==> src/rtl/otter_mem_pkg.sv <==
// Shared definitions for the OTTER data-port memory path: access sizes,
// the memory-mapped IO boundary and the alignment rule used by every requester.
package otter_mem_pkg;

  typedef enum logic [1:0] {
    BYTE = 2'd0,
    HALF = 2'd1,
    WORD = 2'd2
  } mem_size_t;

  typedef enum logic {
    PRIO_A = 1'b0,
    PRIO_B = 1'b1
  } prio_t;

  localparam logic [31:0] IO_BASE = 32'h11000000;

  // Size 3 is deliberately treated as aligned; the memory ignores it.
  function automatic logic misaligned(input logic [31:0] addr, input logic [1:0] size);
    misaligned = 1'b0;
    if (size == HALF) misaligned = addr[0];
    else if (size == WORD) misaligned = |addr[1:0];
  endfunction

endpackage

==> src/rtl/otter_rr_arb2.sv <==
// Two-way round-robin grant with a lock override that hands every tie to B.
module otter_rr_arb2
  import otter_mem_pkg::*;
(
  input  logic       req_a,
  input  logic       req_b,
  input  prio_t      prio,
  input  logic       lock_b,
  output logic [1:0] gnt
);

  always_comb begin
    gnt = 2'b00;
    if (req_a && req_b) gnt = (lock_b || prio == PRIO_B) ? 2'b10 : 2'b01;
    else if (req_a)     gnt = 2'b01;
    else if (req_b)     gnt = 2'b10;
  end

endmodule

==> src/rtl/otter_mem_arbiter.sv <==
// Arbitrates the CPU (A) and DMA/debug master (B) onto memory port 2 and
// returns exactly one response pulse per granted command, one cycle later.
module otter_mem_arbiter
  import otter_mem_pkg::*;
#(
  parameter int MAX_LOCK = 8,
  parameter int CNT_W    = 4
) (
  input  logic        MEM_CLK,
  input  logic        MEM_RST_N,
  input  logic        A_REQ,
  input  logic [31:0] A_ADDR,
  input  logic [31:0] A_DIN,
  input  logic        A_WE,
  input  logic [1:0]  A_SIZE,
  input  logic        A_SIGN,
  input  logic        B_REQ,
  input  logic [31:0] B_ADDR,
  input  logic [31:0] B_DIN,
  input  logic        B_WE,
  input  logic [1:0]  B_SIZE,
  input  logic        B_SIGN,
  input  logic        B_LOCK,
  output logic        A_GNT,
  output logic        A_RVALID,
  output logic [31:0] A_RDATA,
  output logic        A_RERR,
  output logic        B_GNT,
  output logic        B_RVALID,
  output logic [31:0] B_RDATA,
  output logic        B_RERR,
  output logic [31:0] MEM_ADDR2,
  output logic [31:0] MEM_DIN2,
  output logic        MEM_WRITE2,
  output logic        MEM_READ2,
  output logic [1:0]  MEM_SIZE,
  output logic        MEM_SIGN,
  input  logic [31:0] MEM_DOUT2
);

  prio_t            prio;
  logic             locked;
  logic [CNT_W-1:0] lock_cnt;
  logic             lock_b;
  logic             req_a;
  logic             req_b;
  logic [1:0]       gnt;

  logic [31:0] cmd_addr;
  logic [31:0] cmd_din;
  logic        cmd_we;
  logic [1:0]  cmd_size;
  logic        cmd_sign;
  logic        cmd_mis;

  logic        rsp_v;
  logic        rsp_owner;
  logic        rsp_rd;
  logic        rsp_err;
  logic [31:0] rd_data;

  // Requests are masked while in reset so no grant can leak out of it.
  assign req_a = A_REQ & MEM_RST_N;
  assign req_b = B_REQ & MEM_RST_N;

  // Dropping B_LOCK releases the lock in the same cycle; a full count yields one tie to A.
  assign lock_b = locked && B_LOCK && (lock_cnt < CNT_W'(MAX_LOCK));

  otter_rr_arb2 u_arb (
    .req_a  (req_a),
    .req_b  (req_b),
    .prio   (prio),
    .lock_b (lock_b),
    .gnt    (gnt)
  );

  assign A_GNT = gnt[0];
  assign B_GNT = gnt[1];

  always_comb begin
    cmd_addr = '0;
    cmd_din  = '0;
    cmd_we   = 1'b0;
    cmd_size = 2'd0;
    cmd_sign = 1'b0;
    if (gnt[1]) begin
      cmd_addr = B_ADDR;
      cmd_din  = B_DIN;
      cmd_we   = B_WE;
      cmd_size = B_SIZE;
      cmd_sign = B_SIGN;
    end else if (gnt[0]) begin
      cmd_addr = A_ADDR;
      cmd_din  = A_DIN;
      cmd_we   = A_WE;
      cmd_size = A_SIZE;
      cmd_sign = A_SIGN;
    end
    cmd_mis = misaligned(cmd_addr, cmd_size);
  end

  assign MEM_ADDR2  = cmd_addr;
  assign MEM_DIN2   = cmd_din;
  assign MEM_SIZE   = cmd_size;
  assign MEM_SIGN   = cmd_sign;
  assign MEM_READ2  = (|gnt) && !cmd_we && !cmd_mis;
  assign MEM_WRITE2 = (|gnt) && cmd_we && !cmd_mis;

  always_ff @(posedge MEM_CLK or negedge MEM_RST_N) begin
    if (!MEM_RST_N) begin
      prio     <= PRIO_A;
      locked   <= 1'b0;
      lock_cnt <= '0;
    end else begin
      if (gnt[0])      prio <= PRIO_B;
      else if (gnt[1]) prio <= PRIO_A;

      if (!B_LOCK || !B_REQ) begin
        locked   <= 1'b0;
        lock_cnt <= '0;
      end else if (gnt[1]) begin
        locked <= 1'b1;
        if (lock_cnt != CNT_W'(MAX_LOCK)) lock_cnt <= lock_cnt + CNT_W'(1);
      end else if (gnt[0]) begin
        lock_cnt <= '0;
      end
    end
  end

  always_ff @(posedge MEM_CLK or negedge MEM_RST_N) begin
    if (!MEM_RST_N) begin
      rsp_v     <= 1'b0;
      rsp_owner <= 1'b0;
      rsp_rd    <= 1'b0;
      rsp_err   <= 1'b0;
    end else begin
      rsp_v     <= |gnt;
      rsp_owner <= gnt[1];
      rsp_rd    <= !cmd_we;
      rsp_err   <= cmd_mis;
    end
  end

  assign rd_data  = (rsp_rd && !rsp_err) ? MEM_DOUT2 : '0;
  assign A_RVALID = rsp_v && !rsp_owner;
  assign B_RVALID = rsp_v && rsp_owner;
  assign A_RERR   = A_RVALID && rsp_err;
  assign B_RERR   = B_RVALID && rsp_err;
  assign A_RDATA  = A_RVALID ? rd_data : '0;
  assign B_RDATA  = B_RVALID ? rd_data : '0;

endmodule

==> config.mk <==
export PLATFORM = asap7
export DESIGN_NAME = otter_mem_arbiter
export DESIGN_NICKNAME = d
export VERILOG_FILES = /design/src/rtl/otter_mem_pkg.sv /design/src/rtl/otter_rr_arb2.sv /design/src/rtl/otter_mem_arbiter.sv
export SDC_FILE = /design/constraint.sdc
export NUM_CORES = 1
export LEC_CHECK = 0
export BUFFER_PORTS_ARGS = -buffer_cell BUFx4_ASAP7_75t_R
export CAP_MARGIN = 10
export CORE_ASPECT_RATIO = 0.9
export CORE_MARGIN = 0.75
export CORE_UTILIZATION = 32
export CORNER = TC
export CTS_CLUSTER_SIZE = 28
export DETAILED_ROUTE_END_ITERATION = 6
export PLACE_DENSITY = 0.88
export SLEW_MARGIN = 10
export SYNTH_ARGS = -nofsm -noshare
export SYNTH_HDL_FRONTEND = slang
export SYNTH_SLANG_ARGS = --single-unit
==> constraint.sdc <==
# times in ps, capacitances in fF
create_clock -name MEM_CLK -period 360 [get_ports MEM_CLK]
set_input_delay 54 -clock MEM_CLK [delete_from_list [all_inputs] [get_ports MEM_CLK]]
set_output_delay 54 -clock MEM_CLK [all_outputs]
set_load 0.5 [all_outputs]
==> summary.md, run 1 <==
| Metric | Value |
|---|---|
| Register area share after synthesis | 14.7% |
| Ant diodes | 0 |
| Ys flop type | DFFASRHQNx1 |
| M3 WL post-DR | roughly 620 um |
| WL/cell | 2.29 um |
| GRT overflow | 0 |
| Worst min-delay path class | primary input to async pin |
| Clock slew at reported path FFs | approximately 21 ps |
| Setup violations, final | 16 |
| # rows | 31 |
| Maxcap violations | 0 |
| Post-synth top cells | AND2x2, AO32x1, BUFx2, AND3x1, INVx1 |
| Place WS | around 24 ps |
| CP max FO | 62 |
| Vias/cell | a little under 7 |
| Largest net degree at the start of global routing | 63 |
| Post-route core utilization | 75.2% |
| Critical path type | flip-flop to output port |
| Failing checks | setup timing |
| Minimum clock period after layout | approximately 370 ps |
| Setup Skew | ~2.7 ps |
| Routed WL | roughly 1400 um |
| Die area | 110 um2 |
| Clock Path Buffers | 2 |
| Chip width | about 11 um |
| Ys Warns | 1 |
| Remaining DRCs | 0 |
| Vias in the first global route | between 4000 and 5000 |
| Worst endpoint data arrival time | 312 ps |
| CP peak stage delay | between 70 and 80 ps |
| # nets final | ~720 |
| Area leader, netlist | AO32x1 |
| Fin. Hold Viols | 0 |
| Period utilization | 102% |
| Status | finished with violations |
| DRT antenna net count | 0 |
| Leakage | around 69 nW |
| HPWL Detailed | around 1200 um |
| Flops & latches, synth | 10 |
| Count leader, synth | AND2x2 |
| Starting Density | between 30 and 40% |
| First-pass GRT wire length | a little over 2000 um |
| Die Y | between 10 and 15 um |
| Synth cell types | 29 |
| P&R area growth vs syn | 130% |
| Share of the synthesized area in the top cell type | between 20% and 30% |
| GRT Util Overall | around 15% |
| FF-to-FF path depth | 6 |
| Clock Root Buffer | BUFx2 |
| Startpoint types | flip-flop |
| Area of the mapped netlist | between 20 and 30 um2 |
| Hold buffers post-CTS | 0 |
| Vias | 4192 |
| Worst Tran Pin Value | 110 ps |
| Post-route worst setup slack | -5.73 ps |
| DR iter-0 viols | ~140 |
| Clock Latency Late Sink | 41 ps |
| Fin. max-slew vios | 0 |
| DR WL M4 | roughly 270 um |
| Clock tree sinks | 10 |
| Post-synth ARST share | 100% |
| Peak supply drop | about 1.4 mV |
| H-Tree Depth | 1 |
| Syn Inst Count | 238 |
| M2 wire length | between 300 and 400 um |
| CP max stage cell | DFFASRHQNx1 |
| CP Capture Type | output port |
| Core area | 79.1 um2 |
| Port buffer count | 311 |
| Detailed Routing Iterations Pass 1 | 4 |
| Crit path cell chain | NAND2x2 > OAI21x1 > AND3x2 > BUFx12f > AO32x1 > BUFx4 |
| Max Fclk | about 2700 MHz |
| Ratio of cells with drive above 1 in the final layout | between 70 and 80% |
| Top Ports | approximately 310 |
| TritonCTS clock tree | built |
| RSZ-0062 raised after global routing | true |
| Num CTS Buffers | 3 |
| # fillers | 418 |
| Avg Inst Size Synth | roughly 0.11 um2 |
| Worst path required time | about 310 ps |
| Final hold slack | approximately 9.4 ps |
| Largest cells by area after synthesis | AO32x1, AND2x2, DFFASRHQNx1, AND3x1, BUFx2 |
| Pwr Density | around 3800 mW/mm2 |
| Sum Neg Setup Slack | -38.9 ps |
| Slew headroom | approximately two thirds |
| Gp weighted congestion | 0.683 |
## layout by cell type (no fill, tap or decap), types with 5 or more instances in the layout
cell type	count
INVx1	12
TIEHIx1	10
BUFx4	309
AO32x1	64
DFFASRHQNx1	10
AND2x2	67
OA21x2	5
BUFx3	11
AND3x1	17
## critical path, delay by kind of cell, from the launching register on
family | cells | cell delay (ps)
AND/OR/NAND/NOR | 2 | 60
flip-flops | 1 | 71
AO/OA/AOI/OAI | 2 | 70
buffers and inverters | 2 | 51
## kinds of logic (layout without fill, tap and decap cells)
family,after synthesis,in the layout,share of synthesized area (%)
xor gates and xnor gates,1,1,0.621
other,1,10,0.169
and+or+nand+nor,101,101,35.0
AOI/OAI and AO/OA,81,81,37.8
buffers and inverters,44,345,11.8
DFF,10,10,14.7
## path summary, 6_finish.rpt
path / start / endpoint / slack, ps
max: lock_cnt[3]$_DFFE_PN0P_ / MEM_DIN2[31] / -6
min: MEM_RST_N / prio$_DFFE_PN0P_ / 9
max reg2reg: lock_cnt[3]$_DFFE_PN0P_ / lock_cnt[0]$_DFFE_PN0P_ / 107
min reg2reg: lock_cnt[1]$_DFFE_PN0P_ / lock_cnt[1]$_DFFE_PN0P_ / 85
max in group asynchronous: MEM_RST_N / lock_cnt[0]$_DFFE_PN0P_ / 275
min in group MEM_CLK: B_LOCK / locked$_DFFE_PN0P_ / 44
## routing by layer
layer	global-route usage, %	vias up
M7	0	-
M6	0	2
M5	7.46	2
M4	11.0	181
M3	28.6	498
M2	24.5	1979
M1	-	1530
## area by class of cell
class / count / area (um2) / share of cell area [%]
clock buffers: 4 / 0.394 / 0.662
well taps: 62 / 1.81 / 3.04
flip-flops and latches: 10 / 3.79 / 6.38
multi-input cells: 183 / 19.0 / 31.9
tie cells: 10 / 0.437 / 0.736
repair buffers: 325 / 33.3 / 56.0
inverters: 16 / 0.773 / 1.30
## per-stage QoR
stage | total power [mW] | area (um2) | std cells
after floorplan | 0.0869 | 26.2 | 247
after global placement | 0.191 | 58.3 | 601
after detailed placement | 0.193 | 58.3 | 601
after CTS | 0.222 | 58.8 | 606
after global routing | 0.234 | 59.5 | 610
final | 0.226 | 59.5 | 610
## power breakdown
group	leakage [nW]	switching, mW	internal [mW]
combinational	67.2	0.0542	0.115
sequential	1.58	0.00185	0.0248
clock	0.443	0.0124	0.0177
total	69.3	0.0685	0.158
## what timing repair did
item / 4_1_cts / 5_1_grt
resized for setup: 0 / 10
pin swaps: 0 / 23
setup buffers: 1 / 4
endpoints found under the hold margin: 0 / 0
endpoints found under the setup margin: 63 / 77
## state kept, by name, indices dropped and copies added, names as in the netlist
name and flops:
lock_cnt 4, locked 1, prio 1, rsp_err 1, rsp_owner 1, rsp_rd 1
rsp_v 1
(Power assumes the default switching activity.)
==> inputs of run 2 (changes only) <==
--- a/config.mk
+++ b/config.mk
@@ -5,15 +5,16 @@
 export SDC_FILE = /design/constraint.sdc
 export NUM_CORES = 1
 export LEC_CHECK = 0
+export ABC_AREA = 1
 export BUFFER_PORTS_ARGS = -buffer_cell BUFx4_ASAP7_75t_R
 export CAP_MARGIN = 10
 export CORE_ASPECT_RATIO = 0.9
 export CORE_MARGIN = 0.75
-export CORE_UTILIZATION = 32
+export CORE_UTILIZATION = 33
 export CORNER = TC
 export CTS_CLUSTER_SIZE = 28
 export DETAILED_ROUTE_END_ITERATION = 6
-export PLACE_DENSITY = 0.88
+export PLACE_DENSITY = 0.89
 export SLEW_MARGIN = 10
 export SYNTH_ARGS = -nofsm -noshare
 export SYNTH_HDL_FRONTEND = slang
==> constraint.sdc (replaced) <==
# times in ps, capacitances in fF
create_clock -name MEM_CLK -period 360 [get_ports MEM_CLK]
set_input_delay 0 -clock MEM_CLK [delete_from_list [all_inputs] [get_ports MEM_CLK]]
set_output_delay 0 -clock MEM_CLK [all_outputs]
set_load 0.5 [all_outputs]
==> summary.md, run 2 <==
| Metric | Value |
|---|---|
| Sequential cell area | approximately 3.8 um2 |
| Vias/cell | between 6 and 7 |
| Clk pwr share | a little under an eighth |
| Top Ports | around 310 |
| Status | completed |
| Sw Pwr | approximately 0.082 mW |
| Vias | 4018 |
| Clock Path Buffers | 2 |
| Core area | 79.5 um2 |
| Synth cell types | 26 |
| Post-route core utilization | between 70% and 80% |
| DRT antenna net count | 0 |
| Port buffer count | slightly above 300 |
| Fin. Hold Viols | 0 |
| Worst Tran Pin Value | roughly 120 ps |
| Avg Inst Size Synth | 0.113 um2 |
| Detailed Routing Iterations Pass 1 | 4 |
| Clock slew at reported path FFs | 21 ps |
| Area leader, netlist | AO22x1 |
| Die area | roughly 110 um2 |
| Die Y | 10.1 um |
| Worst r2r dst | lock_cnt[3]$_DFFE_PN0P_ |
| Critical path type | flip-flop to output port |
| First-pass GRT wire length | approximately 2000 um |
| Worst min-delay path class | primary input to flip-flop |
| Clock tree sinks | 10 |
| Peak supply drop | approximately 1.5 mV |
| FF-to-FF path depth | 8 |
| Ratio of cells with drive above 1 in the final layout | ~66% |
| DR iter-0 viols | 77 |
| Flops & latches, synth | 10 |
| Vias in the first global route | approximately 4000 |
| Power Internal | ~0.17 mW |
| Chip width | between 10 and 15 um |
| Sink of the worst hold path | prio$_DFFE_PN0P_ |
| Crit path from | lock_cnt[3]$_DFFE_PN0P_ |
| Switch share | between 30 and 40% |
| GRT Util Overall | 14.4% |
| Starting Density | between 30% and 40% |
| Post_cts resized | 0 |
| Setup Skew | between 2 and 3 ps |
| Hold wc startpoint | A_REQ |
| Setup violations, final | 0 |
| Ys flop type | DFFASRHQNx1 |
| Gp weighted congestion | 0.619 |
| Startpoint types | flip-flop |
| H-Tree Depth | 1 |
| Largest cells by area after synthesis | AO22x1, AND3x1, DFFASRHQNx1, AO22x2, BUFx2 |
| Count leader, synth | AND3x1 |
| Leakage | approximately 64 nW |
| CP Capture Type | output port |
| Biggest register | lock_cnt |
| Sum Neg Setup Slack | 0 ps |
| Slew headroom | about three fifths |
| R2R setup slack | a little under 70 ps |
| Clock Latency Late Sink | approximately 40 ps |
| P&R area growth vs syn | 123% |
| Commonest non-fill, non-tap cell in the layout | BUFx4 |
| Syn Inst Count | 239 |
| M2 GRT Util | 27.3% |
| HPWL Detailed | between 1000 and 1500 um |
| Minimum clock period after layout | 345 ps |
| Period utilization | roughly 96% |
| Maxcap violations | 0 |
| Ys Warns | 1 |
| Num CTS Buffers | 3 |
| Post-synth top cells | AND3x1, AO22x1, BUFx2, AO22x2, INVx1 |
| GRT overflow | 0 |
| CP max FO | 35 |
| WL/cell | between 2 and 2.5 um |
| Commonest cells after routing, fill and taps aside | BUFx4, AND3x1, AO22x1 |
| Pwr Density | 4160 mW/mm2 |
| Clock Root Buffer | BUFx2 |
| Worst path required time | 360 ps |
| Routed WL | ~1400 um |
| Part of the power in combinational logic | 76.6% |
| Multi-input gate area | around 20 um2 |
| # fillers | ~420 |
| Ant diodes | 0 |
| Max Fclk | between 2000 and 3000 MHz |
| Share of the synthesized area in the top cell type | around 23% |
| Reg power frac | a little under an eighth |
| Largest net degree at the start of global routing | 42 |
| TritonCTS clock tree | built |
| Top Usage Layer GRT | M2 |
| # nets final | 724 |
| Register area share after synthesis | between 10% and 20% |
| Worst endpoint data arrival time | between 300 and 400 ps |
| Hold Crit Depth | 3 |
| Power Total | between 0.2 and 0.3 mW |
| GR M4 Demand/Resource | 10.2% |
| Remaining DRCs | 0 |
| # rows | 31 |
| Post-synth ARST share | 100% |
| Fin. max-slew vios | 0 |
| Max reg flops | 4 |
| Worst r2r src | lock_cnt[3]$_DFFE_PN0P_ |
| RSZ-0062 raised after global routing | false |
| Area of the mapped netlist | 27.0 um2 |
| Grt M3 use | between 20% and 30% |
==> run 2: cell types whose count changed after synthesis, moves of 3 or more <==
cell,delta
AO32x1,-64
AND2x2,-59
AND3x1,+49
AO22x1,+47
AO22x2,+16
NOR2x1,+8
AOI21x1,+7
NAND2x1,+7
OAI21x1,+6
AOI221x1,-4
OA21x2,-4
AO21x1,-3
==> run 2: worst max-delay path by stage <==
stage / cells past startpoint / to
4_1_cts: 6 / MEM_DIN2[31]
5_1_grt: 6 / MEM_DIN2[25]
3_3_place_gp: 7 / MEM_DIN2[31]
6_report: 6 / MEM_DIN2[28]
3_5_place_dp: 7 / MEM_ADDR2[29]
2_1_floorplan: 8 / lock_cnt[3]$_DFFE_PN0P_
==> run 2: cell families (layout without fill, tap and decap cells) <==
family,count (synthesis),count (layout),synth area share [%]
compound gates,79,79,38.2
xor+xnor,3,3,1.83
buf+inv,42,344,10.6
flops,10,10,14.0
other cells,1,10,0.162
simple gates,104,104,35.2
==> run 2: worst max-delay path, stage by stage (launching register included) <==
cell and delay, ps:
DFFASRHQNx1 83, NAND2x1 28, OAI21x1 18, AOI21x1 42
BUFx3 53, AO22x1 40, BUFx4 24
==> run 2: cell type report <==
type | count | area share [%]
Tie cell | 10 | 0.725
Sequential cell | 10 | 6.28
Multi-Input combinational cell | 186 | 33.7
Tap cell | 62 | 3.00
Inverter | 15 | 1.14
Clock buffer | 4 | 0.653
Timing Repair Buffer | 325 | 54.5
==> run 2: routing by layer <==
| metal | routed length (um) | share of wire, % |
|---|---|---|
| M2 | 412 | 30 |
| M3 | 582 | 43 |
| M4 | 241 | 18 |
| M5 | 133 | 9.7 |
| M6 | 0 | 0 |
| M7 | 0 | 0 |
==> run 2: metrics by stage <==
stage / instance area (um2) / instances / hold WS, ps / setup slack [ps]
6_report: 60.3 / 612 / 1.47 / 15.3
5_1_grt: 60.3 / 612 / 2.65 / 3.33
4_1_cts: 60.3 / 612 / 1.84 / 21.3
3_5_place_dp: 59.4 / 601 / 6.73 / 41.8
3_3_place_gp: 59.4 / 601 / 5.93 / 51.9
2_1_floorplan: 27.4 / 248 / -21.2 / 90.4
==> run 2: what timing repair did <==
| action | in CTS | in global routing |
|---|---|---|
| setup buffers | 1 | 0 |
| endpoints found under the hold margin | 12 | 0 |
| endpoints found under the setup margin | 58 | 0 |
| hold buffers | 6 | 0 |
==> run 2: power by group through the flow <==
stage                     Combinational, mW  Clock (mW)  Sequential (mW)
after floorplan                      0.0757           0           0.0293
after global placement                0.188           0           0.0295
after detailed placement              0.190           0           0.0296
after CTS                             0.192      0.0293           0.0290
after global routing                  0.200      0.0309           0.0292
final                                 0.192      0.0296           0.0289
==> inputs of run 3 (changes only) <==
--- a/config.mk
+++ b/config.mk
@@ -8,13 +8,15 @@
 export ABC_AREA = 1
 export BUFFER_PORTS_ARGS = -buffer_cell BUFx4_ASAP7_75t_R
 export CAP_MARGIN = 10
+export CELL_PAD_IN_SITES_DETAIL_PLACEMENT = 1
+export CELL_PAD_IN_SITES_GLOBAL_PLACEMENT = 2
 export CORE_ASPECT_RATIO = 0.9
 export CORE_MARGIN = 0.75
-export CORE_UTILIZATION = 33
+export CORE_UTILIZATION = 14
 export CORNER = TC
 export CTS_CLUSTER_SIZE = 28
 export DETAILED_ROUTE_END_ITERATION = 6
-export PLACE_DENSITY = 0.89
+export PLACE_DENSITY = 0.85
 export SLEW_MARGIN = 10
 export SYNTH_ARGS = -nofsm -noshare
 export SYNTH_HDL_FRONTEND = slang
==> constraint.sdc (replaced) <==
# times in ps, capacitances in fF
create_clock -name MEM_CLK -period 341 [get_ports MEM_CLK]
set_input_delay 0 -clock MEM_CLK [delete_from_list [all_inputs] [get_ports MEM_CLK]]
set_output_delay 0 -clock MEM_CLK [all_outputs]
set_load 0.5 [all_outputs]
==> summary.md, run 3 (synthesized netlist as in run 2, its figures left out) <==
| Metric | Value |
|---|---|
| Status | completed |
| First-pass GRT wire length | 2180 um |
| Hold Crit Depth | 4 |
| FF-to-FF path depth | 9 |
| Vias in the first global route | 3981 |
| CP Capture Type | output port |
| Commonest cells after routing, fill and taps aside | BUFx4, AND3x1, AO22x1 |
| Multi-input gate area | a little over 20 um2 |
| Chip width | 16.1 um |
| Inst Count DP | approximately 640 |
| Worst Tran Pin Value | 149 ps |
| Remaining DRCs | 0 |
| Clock Latency Late Sink | 47 ps |
| Switch share | ~32% |
| Commonest non-fill, non-tap cell in the layout | BUFx4 |
| Die area | between 200 and 250 um2 |
| Slew headroom | between 50% and 60% |
| Non-Filler Instances | 647 |
| Max reg flops | 4 |
| Post_cts resized | 0 |
| Critical path type | flip-flop to output port |
| H-Tree Depth | 1 |
| Power Internal | roughly 0.18 mW |
| Core area | ~190 um2 |
| Clock tree sinks | 10 |
| Worst r2r src | locked$_DFFE_PN0P_ |
| Num CTS Buffers | 3 |
| Fin. Hold Viols | 0 |
| Vias/cell | around 6 |
| Minimum clock period after layout | about 320 ps |
| Clock Root Buffer | BUFx4 |
| Detailed Routing Iterations Pass 1 | 2 |
| Port buffer count | between 300 and 400 |
| Worst min-delay path class | primary input to flip-flop |
| Fin. max-slew vios | 0 |
| Peak supply drop | slightly above 1 mV |
| Pwr Density | between 4000 and 5000 mW/mm2 |
| DR iter-0 viols | between 50 and 60 |
| Gp weighted congestion | 0.575 |
| # rows | between 40 and 50 |
| Sequential cell area | roughly 3.8 um2 |
| Post-CTS Setup Inserts | 0 |
| TritonCTS clock tree | built |
| DRT antenna net count | 0 |
| WL/cell | about 2.3 um |
| Worst path required time | roughly 340 ps |
| Reg power frac | 11.3% |
| Leakage | ~65 nW |
| Ratio of cells with drive above 1 in the final layout | 65.9% |
| Biggest register | lock_cnt |
| GRT overflow | 0 |
| Starting Density | between 10 and 15% |
| Vias | 3879 |
| Clock slew at reported path FFs | about 15 ps |
| Routed WL | around 1500 um |
| GRT Util Overall | between 7 and 8% |
| Startpoint types | flip-flop |
| Hold wc startpoint | B_REQ |
| Worst r2r dst | lock_cnt[0]$_DFFE_PN0P_ |
| Sw Pwr | around 0.087 mW |
| Die Y | roughly 15 um |
| RSZ-0062 raised after global routing | false |
| Period utilization | between 90% and 100% |
| Setup violations, final | 0 |
| # fillers | 1136 |
| Sink of the worst hold path | prio$_DFFE_PN0P_ |
| Sum Neg Setup Slack | 0 ps |
| Post-route core utilization | about 32% |
| Clk pwr share | 13.7% |
| Setup Skew | 1.28 ps |
| HPWL Detailed | 1340 um |
| Worst endpoint data arrival time | about 320 ps |
| P&R area growth vs syn | 128% |
| # nets final | around 730 |
| Largest net degree at the start of global routing | 65 |
| Maxcap violations | 0 |
| R2R setup slack | 75 ps |
| Part of the power in combinational logic | between 70% and 80% |
| Max Fclk | ~3200 MHz |
| Clock Path Buffers | 2 |
| CP max FO | 32 |
| Top Ports | approximately 310 |
| Ant diodes | 0 |
==> run 3: changes by cell type in the layout (fill, tap and decap cells not counted) <==
cell	delta
BUFx3	-3
BUFx4	+3
BUFx6f	+2
BUFx2	-1
==> run 3: layout make-up <==
class / instances / share of cell area, %
repair buffers: 326 / 53.7
tie cells: 10 / 0.710
inverters: 15 / 1.11
clock buffers: 4 / 0.781
flip-flops and latches: 10 / 6.16
multi-input cells: 186 / 33.0
well taps: 96 / 4.55
==> run 3: power groups by stage <==
| stage | Combinational (mW) | Sequential [mW] | Clock, mW |
|---|---|---|---|
| global route | 0.214 | 0.0311 | 0.0394 |
| detailed placement | 0.204 | 0.0314 | 0 |
| floorplan | 0.0799 | 0.0310 | 0 |
| CTS | 0.206 | 0.0309 | 0.0382 |
| finish | 0.204 | 0.0308 | 0.0373 |
| global placement | 0.202 | 0.0313 | 0 |
==> run 3: worst max path at each step <==
stage / cells after the start / slack, ps / endpoint / from
5_1_grt: 8 / 4 / MEM_ADDR2[26] / locked$_DFFE_PN0P_
4_1_cts: 10 / 23 / MEM_READ2 / locked$_DFFE_PN0P_
3_3_place_gp: 9 / 76 / lock_cnt[3]$_DFFE_PN0P_ / locked$_DFFE_PN0P_
6_report: 8 / 25 / MEM_ADDR2[26] / locked$_DFFE_PN0P_
3_5_place_dp: 9 / 72 / lock_cnt[3]$_DFFE_PN0P_ / locked$_DFFE_PN0P_
2_1_floorplan: 8 / 71 / lock_cnt[3]$_DFFE_PN0P_ / lock_cnt[3]$_DFFE_PN0P_
==> run 3: routing by layer <==
layer	up-vias	share of wire [%]	GRT usage (%)	wire length, um
M1	1502	-	-	-
M4	115	21	7.19	305
M3	396	40	13.0	593
M2	1866	32	13.2	469
M7	-	0	0	0
M6	0	0	0	0
M5	0	7.4	2.47	110
==> run 3: timing repair <==
item,in CTS,in global routing
setup endpoints to repair,0,0
hold buffers,8,0
hold endpoints to repair,13,0
==> run 3: worst max-delay path, stage by stage (launching register included) <==
cell,delay [ps]
DFFASRHQNx1,55
INVx1,19
NAND2x1,17
OAI21x1,16
AOI21x1,21
INVx2,31
BUFx6f,40
AO22x1,34
BUFx4,26
==> run 3: metrics by stage <==
stage | area (um2) | worst slack, ps | hold WS, ps | power [mW]
3_3_place_gp | 60.5 | 76.1 | 5.93 | 0.233
4_1_cts | 61.6 | 22.9 | 1.78 | 0.275
6_report | 61.6 | 25.0 | 2.67 | 0.272
3_5_place_dp | 60.5 | 72.1 | 6.24 | 0.235
5_1_grt | 61.6 | 3.70 | 3.11 | 0.284
2_1_floorplan | 27.4 | 71.4 | -21.2 | 0.111
